[src/rtl/cbus_arbiter_if.sv]
// Cache-bus request/response types and the bundle that carries one cbus port.
// A master drives req and consumes resp; a slave does the opposite.
package cbus_pkg;

    typedef enum logic [1:0] {
        MLEN1 = 2'd0,
        MLEN2 = 2'd1,
        MLEN4 = 2'd2,
        MLEN8 = 2'd3
    } cbus_len_t;

    typedef struct packed {
        logic        valid;
        logic        is_write;
        logic [2:0]  size;
        logic [31:0] addr;
        logic [3:0]  strobe;
        logic [31:0] data;
        cbus_len_t   len;
    } cbus_req_t;

    typedef struct packed {
        logic        ready;
        logic        last;
        logic [31:0] data;
    } cbus_resp_t;

endpackage

interface cbus_arbiter_if;
    import cbus_pkg::*;

    cbus_req_t  req;
    cbus_resp_t resp;

    modport master (output req, input resp);
    modport slave  (input req, output resp);
endinterface

[src/rtl/cbus_arbiter.sv]
// Two-to-one cbus arbiter: ICache and DCache share one bridge port, DCache
// preferred, ICache forced after MAX_WAIT waiting cycles. CBUS_ARB_PERF_EN adds counters.
module cbus_arbiter #(
    parameter int MAX_WAIT = 16,
    parameter int CNT_W    = 8
) (
    input  logic           clk,
    input  logic           resetn,
    cbus_arbiter_if.slave  icbus,
    cbus_arbiter_if.slave  dcbus,
    cbus_arbiter_if.master obus
`ifdef CBUS_ARB_PERF_EN
    ,
    output logic [31:0]    perf_i_grants,
    output logic [31:0]    perf_d_grants,
    output logic [31:0]    perf_i_wait
`endif
);

    typedef enum logic [1:0] {
        IDLE  = 2'd0,
        GNT_I = 2'd1,
        GNT_D = 2'd2
    } state_t;

    localparam logic [CNT_W-1:0] MAX_CNT = CNT_W'(MAX_WAIT);

    state_t           state_reg;
    state_t           state_next;
    logic [CNT_W-1:0] starve_cnt_reg;
    logic [CNT_W-1:0] starve_cnt_next;
    logic             burst_done;
    logic             i_waiting;

    assign burst_done = obus.resp.ready && obus.resp.last;
    assign i_waiting  = icbus.req.valid && (state_reg != GNT_I);

    // The grant is only re-evaluated from IDLE, so every burst is followed by
    // one bubble and a burst in flight is never pre-empted.
    always_comb begin
        state_next = state_reg;
        case (state_reg)
            IDLE: begin
                if (icbus.req.valid && dcbus.req.valid) begin
                    state_next = (starve_cnt_reg >= MAX_CNT) ? GNT_I : GNT_D;
                end else if (dcbus.req.valid) begin
                    state_next = GNT_D;
                end else if (icbus.req.valid) begin
                    state_next = GNT_I;
                end
            end
            GNT_I, GNT_D: begin
                if (burst_done) begin
                    state_next = IDLE;
                end
            end
            default: state_next = IDLE;
        endcase
    end

    always_comb begin
        starve_cnt_next = starve_cnt_reg;
        if (!icbus.req.valid || (state_next == GNT_I && state_reg != GNT_I)) begin
            starve_cnt_next = '0;
        end else if (i_waiting) begin
            starve_cnt_next = (starve_cnt_reg >= MAX_CNT) ? MAX_CNT
                                                           : starve_cnt_reg + CNT_W'(1);
        end
    end

    always_ff @(posedge clk) begin
        if (!resetn) begin
            state_reg      <= IDLE;
            starve_cnt_reg <= '0;
        end else begin
            state_reg      <= state_next;
            starve_cnt_reg <= starve_cnt_next;
        end
    end

    // Bus steering decodes purely from the grant state; the losing side sees zeros.
    always_comb begin
        obus.req   = '0;
        icbus.resp = '0;
        dcbus.resp = '0;
        case (state_reg)
            GNT_I: begin
                obus.req   = icbus.req;
                icbus.resp = obus.resp;
            end
            GNT_D: begin
                obus.req   = dcbus.req;
                dcbus.resp = obus.resp;
            end
            default: ;
        endcase
    end

`ifdef CBUS_ARB_PERF_EN
    logic [31:0] perf_i_grants_reg;
    logic [31:0] perf_d_grants_reg;
    logic [31:0] perf_i_wait_reg;

    always_ff @(posedge clk) begin
        if (!resetn) begin
            perf_i_grants_reg <= '0;
            perf_d_grants_reg <= '0;
            perf_i_wait_reg   <= '0;
        end else begin
            if (state_reg == IDLE && state_next == GNT_I) begin
                perf_i_grants_reg <= perf_i_grants_reg + 32'd1;
            end
            if (state_reg == IDLE && state_next == GNT_D) begin
                perf_d_grants_reg <= perf_d_grants_reg + 32'd1;
            end
            if (i_waiting) begin
                perf_i_wait_reg <= perf_i_wait_reg + 32'd1;
            end
        end
    end

    assign perf_i_grants = perf_i_grants_reg;
    assign perf_d_grants = perf_d_grants_reg;
    assign perf_i_wait   = perf_i_wait_reg;
`endif

endmodule

[src/flat_wrapper.sv]
// flat-port wrapper written by rule: the top's interface ports become plain ports
module cbus_arbiter_flat 
#(
    parameter int MAX_WAIT = 16,
    parameter int CNT_W    = 8
)
  (clk, resetn, icbus_req, icbus_resp, dcbus_req, dcbus_resp, obus_req, obus_resp);
  cbus_arbiter_if icbus_i ();
  cbus_arbiter_if dcbus_i ();
  cbus_arbiter_if obus_i ();
  input  logic clk;
  input  logic resetn;
  input wire logic [$bits(icbus_i.req)-1:0] icbus_req;
  output wire logic [$bits(icbus_i.resp)-1:0] icbus_resp;
  input wire logic [$bits(dcbus_i.req)-1:0] dcbus_req;
  output wire logic [$bits(dcbus_i.resp)-1:0] dcbus_resp;
  output wire logic [$bits(obus_i.req)-1:0] obus_req;
  input wire logic [$bits(obus_i.resp)-1:0] obus_resp;
  assign icbus_i.req = icbus_req;
  assign icbus_resp = icbus_i.resp;
  assign dcbus_i.req = dcbus_req;
  assign dcbus_resp = dcbus_i.resp;
  assign obus_req = obus_i.req;
  assign obus_i.resp = obus_resp;
  cbus_arbiter #(.MAX_WAIT(MAX_WAIT), .CNT_W(CNT_W)) u_core (.clk(clk), .resetn(resetn), .icbus(icbus_i), .dcbus(dcbus_i), .obus(obus_i));
endmodule
[config.mk]
export PLATFORM = ihp-sg13g2
export DESIGN_NAME = cbus_arbiter_flat
export DESIGN_NICKNAME = d
export VERILOG_FILES = /design/src/rtl/cbus_arbiter_if.sv /design/src/rtl/cbus_arbiter.sv /design/src/flat_wrapper.sv
export SDC_FILE = /design/constraint.sdc
export NUM_CORES = 1
export LEC_CHECK = 0
export BUFFER_PORTS_ARGS = -buffer_cell sg13g2_buf_2
export CAP_MARGIN = 0
export CORE_AREA = 18 18 113 116
export CTS_CLUSTER_DIAMETER = 40
export CTS_CLUSTER_SIZE = 4
export DETAILED_ROUTE_END_ITERATION = 10
export DIE_AREA = 0 0 131 134
export PLACE_DENSITY = 0.88
export SLEW_MARGIN = 20
export SYNTH_ARGS = -nofsm -noshare
export SYNTH_HDL_FRONTEND = slang
export SYNTH_SLANG_ARGS = --single-unit
[constraint.sdc]
create_clock -name clk -period 2.7 [get_ports clk]
set_clock_uncertainty 0.2 [all_clocks]
set_input_delay 0.135 -clock clk [delete_from_list [all_inputs] [get_ports clk]]
set_output_delay 0.135 -clock clk [all_outputs]
set_load 0.1 [all_outputs]
-- Yosys cells after proc, flatten, opt, wreduce, memory -nomap -nowiden
Cells that the tools add are included.
- bits in latches: 0
- memory bits (read-only): 0
- input bits: 186
- flip-flop bits (word level): 10
- output and inout port bits: 143
- memories kept: 0
- logic and storage cells: 28
- bits in writable memories: 0
- div/mod/pow operators: 0
- multiply operators: 0
- add/sub/neg operators: 1
- order comparisons: 1
- bitwise logic cells: 1
- shift-type cells: 0
- reduce and logical (&&, ||, !) cells: 9
- muxes and demuxes: 10
- equality and inequality tests: 4
- operator list (operator ; number):
    $pmux 75 s2 ; 1
    $mux 34 ; 2
    $mux 2 ; 5
    $add 8x1->8 const B ; 1
    $ge 8x5->1 const B ; 1
    $mux 8 ; 1
    $eq 2x1->1 const B ; 2
    $logic_and 1x1->1 ; 4
    $pmux 2 s2 ; 1
    $reduce_or 2->1 ; 2
    $eq 2x2->1 const B ; 1
    $logic_not 2->1 ; 1
    $ne 2x1->1 const B ; 1
    $logic_not 1->1 ; 1
    $logic_or 1x1->1 ; 1
    $not 1->1 ; 1

-- Depth between registers and ports, before layout
Gate-level depths: netlist of run 1.
- word-level depth: 8
- mapped depth: 6

-- Worst setup path after synthesis of run 1
No wires, ideal clock.
- path kind: register to output
- start point: reg u_core.state_reg[0]
- end point: out obus_req[18]
- data required time: 2.365 ns
- path buffers: 3
- data arrival time: 0.947 ns
- cell stages (with the launch flop): 7
- setup slack: 1.418 ns
- cells stage by stage: dfrbpq_1 > nor2b_1 > buf_4 > buf_8 > buf_2 > a22oi_1 > inv_1
- cells in the longest elaborated chain, start to end: 2
- elaborated cells on any way between the ends: 3
- classes of those cells: eq/ne: 2; mux: 1
- RTL lines (what ; RTL line ; source):
    start: declaration ; cbus_arbiter.sv:28 ; state_t state_reg;
    start signal: assignment ; cbus_arbiter.sv:76 ; state_reg <= state_next;
    $eq 2x2->1 / $eq 2x1->1 (equally long branches) ; cbus_arbiter.sv:86 ; case (state_reg)
    $pmux 75 s2 (*) ; cbus_arbiter.sv:86 ;
    end: declaration ; flat_wrapper.sv:17 ; output wire logic [$bits(obus_i.req)-1:0] obus_req;
Every way passes the cells marked *; elsewhere a longest branch is shown, timed or not.

-- Worst setup path in the final report of run 1
- start point: reg u_core.state_reg[1]
- end point: out obus_req[43]
Same word-level chain as after synthesis.

==> results of run 1 <==
==> routing by layer <==
| layer | GRT usage | part of all wire | wire length, um |
|---|---|---|---|
| Metal2 | 0.346 | 0.53 | 9530 |
| Metal3 | 0.195 | 0.43 | 7650 |
| Metal4 | 0.00386 | 0.043 | 774 |
| Metal5 | 0 | 0 | 0 |
==> cell families (layout without fill, tap and decap cells) <==
kind of cell / Yosys count / after routing / share of synthesized area
other cells: 1 / 7 / 0.00259
flops: 7 / 7 / 0.122
compound gates: 86 / 86 / 0.327
simple gates: 93 / 93 / 0.303
buf+inv: 101 / 444 / 0.245
==> power groups by stage <==
stage / logic [mW] / clock network (mW) / registers, mW
final: 0.828 / 0.0699 / 0.146
after global routing: 0.857 / 0.0753 / 0.146
after CTS: 0.826 / 0.0710 / 0.146
after detailed placement: 0.823 / 0 / 0.147
after global placement: 0.813 / 0 / 0.147
after floorplan: 0.604 / 0 / 0.147
==> worst paths after layout <==
check	start	to
worst min-delay path	icbus_req[74]	u_core.state_reg[0]
worst max register to register	u_core.state_reg[0]	u_core.starve_cnt_reg[3]
worst min register to register	u_core.starve_cnt_reg[2]	u_core.starve_cnt_reg[2]
worst max-delay path	u_core.state_reg[1]	obus_req[43]
==> synthesized netlist by cell type (3+ instances only) <==
cell,number
and2_1,68
a22oi_1,76
buf_2,20
nand2b_1,3
a21oi_1,7
dfrbpq_1,7
o21ai_1,3
buf_8,3
nand2_1,5
inv_1,76
nor2b_1,6
or3_1,3
==> what timing repair did <==
item,4_1_cts,5_1_grt
hold endpoints to repair,2,0
setup endpoints to repair,0,0
hold buffers,2,0
==> critical path: stages, from the launching register on <==
cell and delay [ns]:
dfrbpq_1 0.21, nor2b_1 0.27, buf_2 0.18, buf_2 0.11, buf_1 0.15, buf_1 0.17, a22oi_1 0.10, inv_1 0.05
buf_2 0.21
==> final cells by class <==
type,count,area (um^2),area share
timing repair buffer,364,3260,0.554
multi-input combinational,179,1770,0.300
inverter,76,414,0.0703
sequential,7,343,0.0583
tie,7,50.8,0.00864
clock buffer,3,43.5,0.00740
clock inverter,1,5.44,0.000925
==> metrics by stage <==
step | hold slack [ns] | power (mW) | instance area (um^2) | std cells
5_1_grt | 0.0211 | 1.08 | 5880 | 637
4_1_cts | 0.00403 | 1.04 | 5880 | 637
3_3_place_gp | 0.110 | 0.960 | 5800 | 631
3_5_place_dp | 0.112 | 0.971 | 5800 | 631
2_1_floorplan | 0.0205 | 0.751 | 2850 | 294
6_report | 0.00759 | 1.04 | 5880 | 637
==> results by group, run 1 <==
Clock tree
  • Clock transition at path regs: 0.04 ns
  • H-tree Lvls: 1
  • Clk Latency, worst-skew pair: 0.17 ns
  • Clock Sinks: 7
  • CTS tree: done
  • Setup repair bufs after CTS: 0
  • Clock buffer depth: 2
  • CTS buffer count: 3
  • CTS root buffer: buf_4
  • Post-cts sizing count: 0

Placement
  • Pre-CTS setup slack: 0.939 ns
  • GP Congestion: 0.694
  • Post-DP HPWL: 16500 um
  • Number of port buffers: 328

Critical path
  • Worst R2R Path Depth: 5
  • Peak fanout along the critical path: 8
  • WP data required: 2.37 ns
  • Worst Path Arrival: 1.62 ns
  • Flop2flop setup slack: 1.33 ns
  • CP Class: register to output port
  • Startpoint Class: register
  • CP endpoint kind: output port

Timing
  • Max-fanout violation count: 0
  • Worst Max-Slew Pin Slew: 0.280 ns
  • Total negative slack: 0 ns
  • Max-slew headroom: 0.888
  • Final setup violation count: 0
  • Fin. Hold Viols: 0
  • Slew Viols, Final: 0
  • Min Tclk post-route: 1.96 ns
  • Fmax achieved: 511 MHz
  • Setup WS post-layout: 0.745 ns
  • Fin crit share: 0.724
  • RSZ-0062 raised after global routing: false

Status
  • Status: completed

Power
  • Reg power frac: 0.140
  • Pwr Density: 177 nW/um^2
  • Logic pwr share: 0.793
  • Peak supply drop: 2.18 mV
  • Leak Pwr: 242 nW
  • Int Power: 0.386 mW
  • Clock network fraction of total power: 0.067
  • Switch Pwr: 0.658 mW
  • Switching Fraction: 0.630

Floorplan
  • Die Area: 17600 um^2
  • # IOs: 329
  • Tap cells: 0
  • Die Span Y: 134 um
  • Die width: 131 um
  • Area of the core: 8940 um^2
  • Starting Density: 0.314
  • Row count: 25

Yosys
  • Synthesized area per cell: 9.74 um^2
  • Synth cell types: 20
  • Post-Syn Area: 2810 um^2
  • Yosys chip area: 2800 um^2
  • Post-Syn Instances: 288
  • Seq/Total Area, Yosys: 0.122
  • Main synth FF type: dfrbpq_1
  • Dominant cells by area after synthesis: a22oi_1 29%, and2_1 22%, inv_1 15%, dfrbpq_1 12%, buf_2 6.5%
  • Ys Warns: 1
  • Post-synth top area share: 0.294
  • #FFs+latches synth: 7
  • Post-synth top area cell: a22oi_1

Worst hold path
  • Hold crit path type: input pin to register
  • Hold Path Depth: 3

Global route
  • Largest net degree at the start of global routing: 9
  • Vias in the first global route: 3093
  • GRT Util Overall: 0.131
  • First-pass GRT wire length: 24600 um
  • GRT Residual Overflow: 0
  • Initial antenna violation count: 0

Cells and area
  • Most frequent cells in the layout: 330 x buf_2, 77 x inv_1, 76 x a22oi_1
  • Commonest non-fill, non-tap cell in the layout: buf_2
  • Max FFs per register: 5
  • Diodes inserted: 0
  • Final Core Density: 0.658
  • Layout area overhead: 110%
  • Nets: 824
  • Fillers: 482
  • Share of layout cells above drive strength 1: 0.523

Drt
  • DRC Markers: 0
  • Vias/cell: 5.03
  • Iter 0 DRT Violations: 278
  • Antenna Nets Post-Route: 0
  • Vias post-DR: 3206
  • DR WL/cell: 28.2 um
  • DRT Wirelength: 18000 um
  • Drt pass-1 iters: 4

Flow run
  • Max_cap viols: 0
No activity file was read; power rests on OpenSTA's default activity.
==> inputs of run 2 (changes only) <==
--- a/config.mk
+++ b/config.mk
@@ -7,12 +7,12 @@
 export LEC_CHECK = 0
 export BUFFER_PORTS_ARGS = -buffer_cell sg13g2_buf_2
 export CAP_MARGIN = 0
-export CORE_AREA = 18 18 113 116
+export CORE_AREA = 18 18 118 121
 export CTS_CLUSTER_DIAMETER = 40
 export CTS_CLUSTER_SIZE = 4
 export DETAILED_ROUTE_END_ITERATION = 10
-export DIE_AREA = 0 0 131 134
-export PLACE_DENSITY = 0.88
+export DIE_AREA = 0 0 136 139
+export PLACE_DENSITY = 0.8
 export SLEW_MARGIN = 20
 export SYNTH_ARGS = -nofsm -noshare
 export SYNTH_HDL_FRONTEND = slang
==> constraint.sdc (replaced) <==
create_clock -name clk -period 1.95 [get_ports clk]
set_clock_uncertainty 0.2 [all_clocks]
set_input_delay 0.0975 -clock clk [delete_from_list [all_inputs] [get_ports clk]]
set_output_delay 0.0975 -clock clk [all_outputs]
set_load 0.1 [all_outputs]
==> run 2 against run 1 <==
Sequential share of layout area down 0.36 points. Critical path type unchanged. First-iteration DRC count shrank 23%. Die area grew 7.7%. Routed wire length is 2.2% higher.
==> results by group, run 2 (synthesis gave the netlist of run 1 again) <==
Cells and area
  • Max FFs per register: 5
  • Diodes inserted: 0
  • Layout area overhead: 124%
  • Final std cells w/o fill: 645
  • Most frequent cells in the layout: 323 x buf_2, 77 x inv_1, 76 x a22oi_1
  • Fillers: 608
  • Post-route design area: 6270 um^2
  • Nets: 832
  • Share of layout cells above drive strength 1: 0.521
  • Commonest non-fill, non-tap cell in the layout: buf_2

Drt
  • Wl on Metal2: 9620 um
  • DR WL Metal3: 8080 um
  • Drt pass-1 iters: 4
  • Metal4 WL: 639 um
  • DR WL/cell: 28.4 um
  • DRC Markers: 0
  • Vias/cell: 5.05
  • Vias post-DR: 3257
  • Iter 0 DRT Violations: 213
  • Antenna Nets Post-Route: 0
  • DRT Wirelength: 18300 um

Floorplan
  • Die Span Y: 139 um
  • Row count: 27
  • Die width: 136 um
  • Die Area: 18900 um^2
  • # IOs: 329
  • Starting Density: 0.277
  • Area of the core: 10100 um^2
  • Tap cells: 0

Placement
  • Placed inst area: 6180 um^2
  • Number of port buffers: 328
  • Pre-CTS setup slack: 0.460 ns
  • GP Congestion: 0.699
  • DP Cell Count: 638
  • Post-DP HPWL: 16800 um

Flow run
  • Max_cap viols: 0

Clock tree
  • Clock transition at path regs: 0.04 ns
  • CTS buffer count: 3
  • H-tree Lvls: 1
  • Clock buffer depth: 2
  • Post-cts sizing count: 0
  • Clk Latency, worst-skew pair: 0.16 ns
  • Clock Sinks: 7
  • CTS root buffer: buf_4
  • CTS tree: done

Timing
  • Final setup violation count: 0
  • Setup WS post-layout: 0.279 ns
  • Total negative slack: 0 ns
  • Slew Viols, Final: 0
  • Max-slew headroom: 0.904
  • Max-fanout violation count: 0
  • WHS: 0.0182 ns
  • Fin crit share: 0.857
  • Fin. Hold Viols: 0
  • Worst Max-Slew Pin Slew: 0.240 ns
  • Min Tclk post-route: 1.67 ns
  • RSZ-0062 raised after global routing: false
  • Fmax achieved: 598 MHz

Critical path
  • Worst path max stage delay: 0.22 ns
  • Crit path buf inv count: 5
  • Crit path top cell by count: buf_1
  • WP data required: 1.65 ns
  • Peak fanout along the critical path: 8
  • CP max-delay cell: dfrbpq_1
  • CP delay by family, top: buffers and inverters
  • Startpoint Class: register
  • Worst Path Arrival: 1.37 ns
  • CP endpoint kind: output port
  • CP cell instances: nor2b_1, buf_8, buf_1, buf_1, a22oi_1, inv_1, buf_2
  • CP Class: register to output port

Status
  • Status: completed

Power
  • Leak Pwr: 293 nW
  • Pwr Density: 240 nW/um^2
  • Peak supply drop: 2.13 mV

Global route
  • Vias in the first global route: 3295
  • GRT Residual Overflow: 0
  • GRT Util Overall: 0.124
  • First-pass GRT wire length: 25500 um
  • Initial antenna violation count: 0
  • Largest net degree at the start of global routing: 9

Worst hold path
  • Hold crit path type: input pin to register
==> run 2: path summary, 6_finish.rpt <==
| check | startpoint | end | slack (ns) | depth (start not counted) |
|---|---|---|---|---|
| max | u_core.state_reg[1] | obus_req[20] | 0.28 | 7 |
| max reg2reg | u_core.state_reg[0] | u_core.state_reg[0] | 0.30 | 6 |
| min reg2reg | u_core.starve_cnt_reg[3] | u_core.starve_cnt_reg[3] | 0.12 | 2 |
| min | icbus_req[74] | u_core.starve_cnt_reg[0] | 0.02 | 3 |
==> run 2: power by group <==
group / internal (mW) / switching (mW)
Combinational: 0.326 / 0.882
Sequential: 0.199 / 0.00281
Clock: 0.0578 / 0.0392
==> run 2: timing repair <==
action	CTS	global route
hold buffers	3	0
endpoints found under the hold margin	7	0
setup buffers	0	0
==> run 2: final cells by class <==
type / count / area, um^2 / share of cell area
Inverter: 76 / 414 / 0.0659
Clock buffer: 3 / 43.5 / 0.00694
Multi-Input combinational cell: 179 / 1770 / 0.282
Clock inverter: 1 / 5.44 / 0.000868
Sequential cell: 7 / 343 / 0.0547
Timing Repair Buffer: 372 / 3650 / 0.582
Tie cell: 7 / 50.8 / 0.00810
==> run 2: metal layers <==
metal	GRT usage	share of wire
Metal5	0	0.00027
Metal4	0.00363	0.035
Metal3	0.199	0.44
Metal2	0.305	0.52
==> run 2: worst register-to-register path, stage by stage (launching register included) <==
cell and delay (ns):
dfrbpq_1 0.21, nor2b_1 0.25, buf_2 0.18, buf_1 0.16, a22oi_1 0.08, nor2b_1 0.08
dlygate4sd3_1 0.38
==> run 2: through the flow <==
stage                     power (mW)  utilization
after floorplan                 1.04            -
after global placement          1.39        0.609
after detailed placement        1.40        0.609
after CTS                       1.50        0.619
after global routing            1.56        0.619
final                           1.51        0.619
==> inputs of run 3 (changes only) <==
--- a/config.mk
+++ b/config.mk
@@ -7,11 +7,11 @@
 export LEC_CHECK = 0
 export BUFFER_PORTS_ARGS = -buffer_cell sg13g2_buf_2
 export CAP_MARGIN = 0
-export CORE_AREA = 18 18 118 121
+export CORE_AREA = 20 20 120 123
 export CTS_CLUSTER_DIAMETER = 40
 export CTS_CLUSTER_SIZE = 4
 export DETAILED_ROUTE_END_ITERATION = 10
-export DIE_AREA = 0 0 136 139
+export DIE_AREA = 0 0 140 143
 export PLACE_DENSITY = 0.8
 export SLEW_MARGIN = 20
 export SYNTH_ARGS = -nofsm -noshare
==> run 3 against run 2 <==
Largest power group unchanged. Die area increased by 5.9%. Maximum frequency decreased by 6.8%. Total power rose by 3.9%. Via count shrank 1.6%.
==> results by group, run 3 (synthesis gave the netlist of run 1 again) <==
Status
  • Status: completed

Clock tree
  • Clock transition at path regs: 0.04 ns
  • Setup repair bufs after CTS: 0
  • CTS root buffer: buf_4
  • CTS buffer count: 3
  • Clock Sinks: 7
  • Post-cts sizing count: 0
  • Clk Latency, worst-skew pair: 0.16 ns
  • Clock buffer depth: 2
  • H-tree Lvls: 1
  • CTS tree: done

Timing
  • Max-fanout violation count: 0
  • Setup WS post-layout: 0.156 ns
  • Fmax achieved: 557 MHz
  • Max-slew headroom: 0.866
  • Total negative slack: 0 ns
  • Min Tclk post-route: 1.79 ns
  • Fin. Hold Viols: 0
  • Slew Viols, Final: 0
  • Final setup violation count: 0
  • Worst Max-Slew Pin Slew: 0.337 ns
  • RSZ-0062 raised after global routing: false
  • Fin crit share: 0.920

Cells and area
  • Share of layout cells above drive strength 1: 0.528
  • Diodes inserted: 0
  • Final std cells w/o fill: 644
  • Post-route design area: 6650 um^2
  • Nets: 831
  • Fillers: 503
  • Register area: 343 um^2
  • Commonest non-fill, non-tap cell in the layout: buf_2
  • Area taken by multi-input logic gates: 1770 um^2
  • Final Core Density: 0.678
  • Layout area overhead: 137%
  • Most frequent cells in the layout: 316 x buf_2, 77 x inv_1, 76 x a22oi_1
  • Max FFs per register: 5

Critical path
  • Crit path top cell by count: buf_2
  • Worst path max stage delay: 0.29 ns
  • CP Class: register to output port
  • Startpoint Class: register
  • Peak fanout along the critical path: 8
  • CP delay by family, top: buffers and inverters
  • CP max-delay cell: nor2b_1
  • CP cell instances: nor2b_1, buf_2, buf_2, buf_1, a22oi_1, inv_1, buf_2
  • WP data required: 1.65 ns
  • CP endpoint kind: output port
  • Crit path buf inv count: 5
  • Worst Path Arrival: 1.50 ns

Global route
  • First-pass GRT wire length: 26000 um
  • Largest net degree at the start of global routing: 9
  • Vias in the first global route: 3138
  • GRT Util Overall: 0.124
  • GRT Residual Overflow: 0
  • Initial antenna violation count: 0

Floorplan
  • Area of the core: 9810 um^2
  • Die width: 140 um
  • Row count: 26
  • Die Area: 20000 um^2
  • Starting Density: 0.286
  • # IOs: 329
  • Tap cells: 0
  • Die Span Y: 143 um

Drt
  • Vias/cell: 4.98
  • DRT Wirelength: 19400 um
  • Drt pass-1 iters: 5
  • Vias post-DR: 3204
  • DR WL/cell: 30.2 um
  • Antenna Nets Post-Route: 0
  • Iter 0 DRT Violations: 264
  • DRC Markers: 0

Power
  • Peak supply drop: 2.39 mV
  • Leak Pwr: 271 nW
  • Pwr Density: 235 nW/um^2

Placement
  • DP Cell Count: 637
  • Number of port buffers: 328
  • Placed inst area: 6550 um^2
  • GP Congestion: 0.734
  • Pre-CTS setup slack: 0.324 ns
  • Post-DP HPWL: 18000 um

Worst hold path
  • Hold crit path type: input pin to register

Flow run
  • Max_cap viols: 0
==> run 3: changes by cell type in the layout (fill, tap and decap cells not counted) <==
cell	change
buf_1	-5
buf_8	+1
buf_2	-7
buf_16	+10
==> run 3: power by group <==
group / internal, mW / switching (mW)
combinational: 0.377 / 0.891
clock: 0.0578 / 0.0383
sequential: 0.199 / 0.00268
total: 0.633 / 0.932
==> run 3: area by class of cell <==
type	instances	area share
Timing Repair Buffer	371	0.606
Multi-Input combinational cell	179	0.266
Inverter	76	0.0622
Sequential cell	7	0.0516
Tie cell	7	0.00764
Clock buffer	3	0.00655
Clock inverter	1	0.000818
==> run 3: stage by stage <==
| step | power (mW) | hold slack (ns) |
|---|---|---|
| after CTS | 1.57 | 0.0377 |
| final | 1.57 | 0.0310 |
| after detailed placement | 1.46 | 0.0810 |
| after global routing | 1.61 | 0.0555 |
| after global placement | 1.45 | 0.0723 |
| after floorplan | 1.04 | -0.0170 |
==> run 3: timing repair <==
item                                    4_1_cts  5_1_grt
endpoints found under the hold margin         7        0
endpoints found under the setup margin        0        0
hold buffers                                  3        0
==> run 3: path summary, 6_finish.rpt <==
| kind | startpoint | cells past startpoint | end | slack, ns |
|---|---|---|---|---|
| max | u_core.state_reg[0] | 7 | obus_req[51] | 0.16 |
| min | obus_resp[32] | 4 | u_core.state_reg[0] | 0.03 |
| max reg2reg | u_core.state_reg[0] | 4 | u_core.starve_cnt_reg[3] | 0.76 |
| min reg2reg | u_core.starve_cnt_reg[2] | 2 | u_core.starve_cnt_reg[2] | 0.12 |
==> run 3: per-layer routing <==
layer / share of wire / global-route usage / up-vias / wire (um)
Metal1: - / - / 1644 / -
Metal5: 0 / 0 / - / 0
Metal2: 0.49 / 0.302 / 1438 / 9520
Metal3: 0.47 / 0.206 / 122 / 9060
Metal4: 0.044 / 0.00216 / 0 / 861
==> run 3: tightest hold or removal path, stage by stage <==
cell	delay [ns]
buf_2	0.06
nand2_1	0.07
a22oi_1	0.09
nor2b_1	0.04
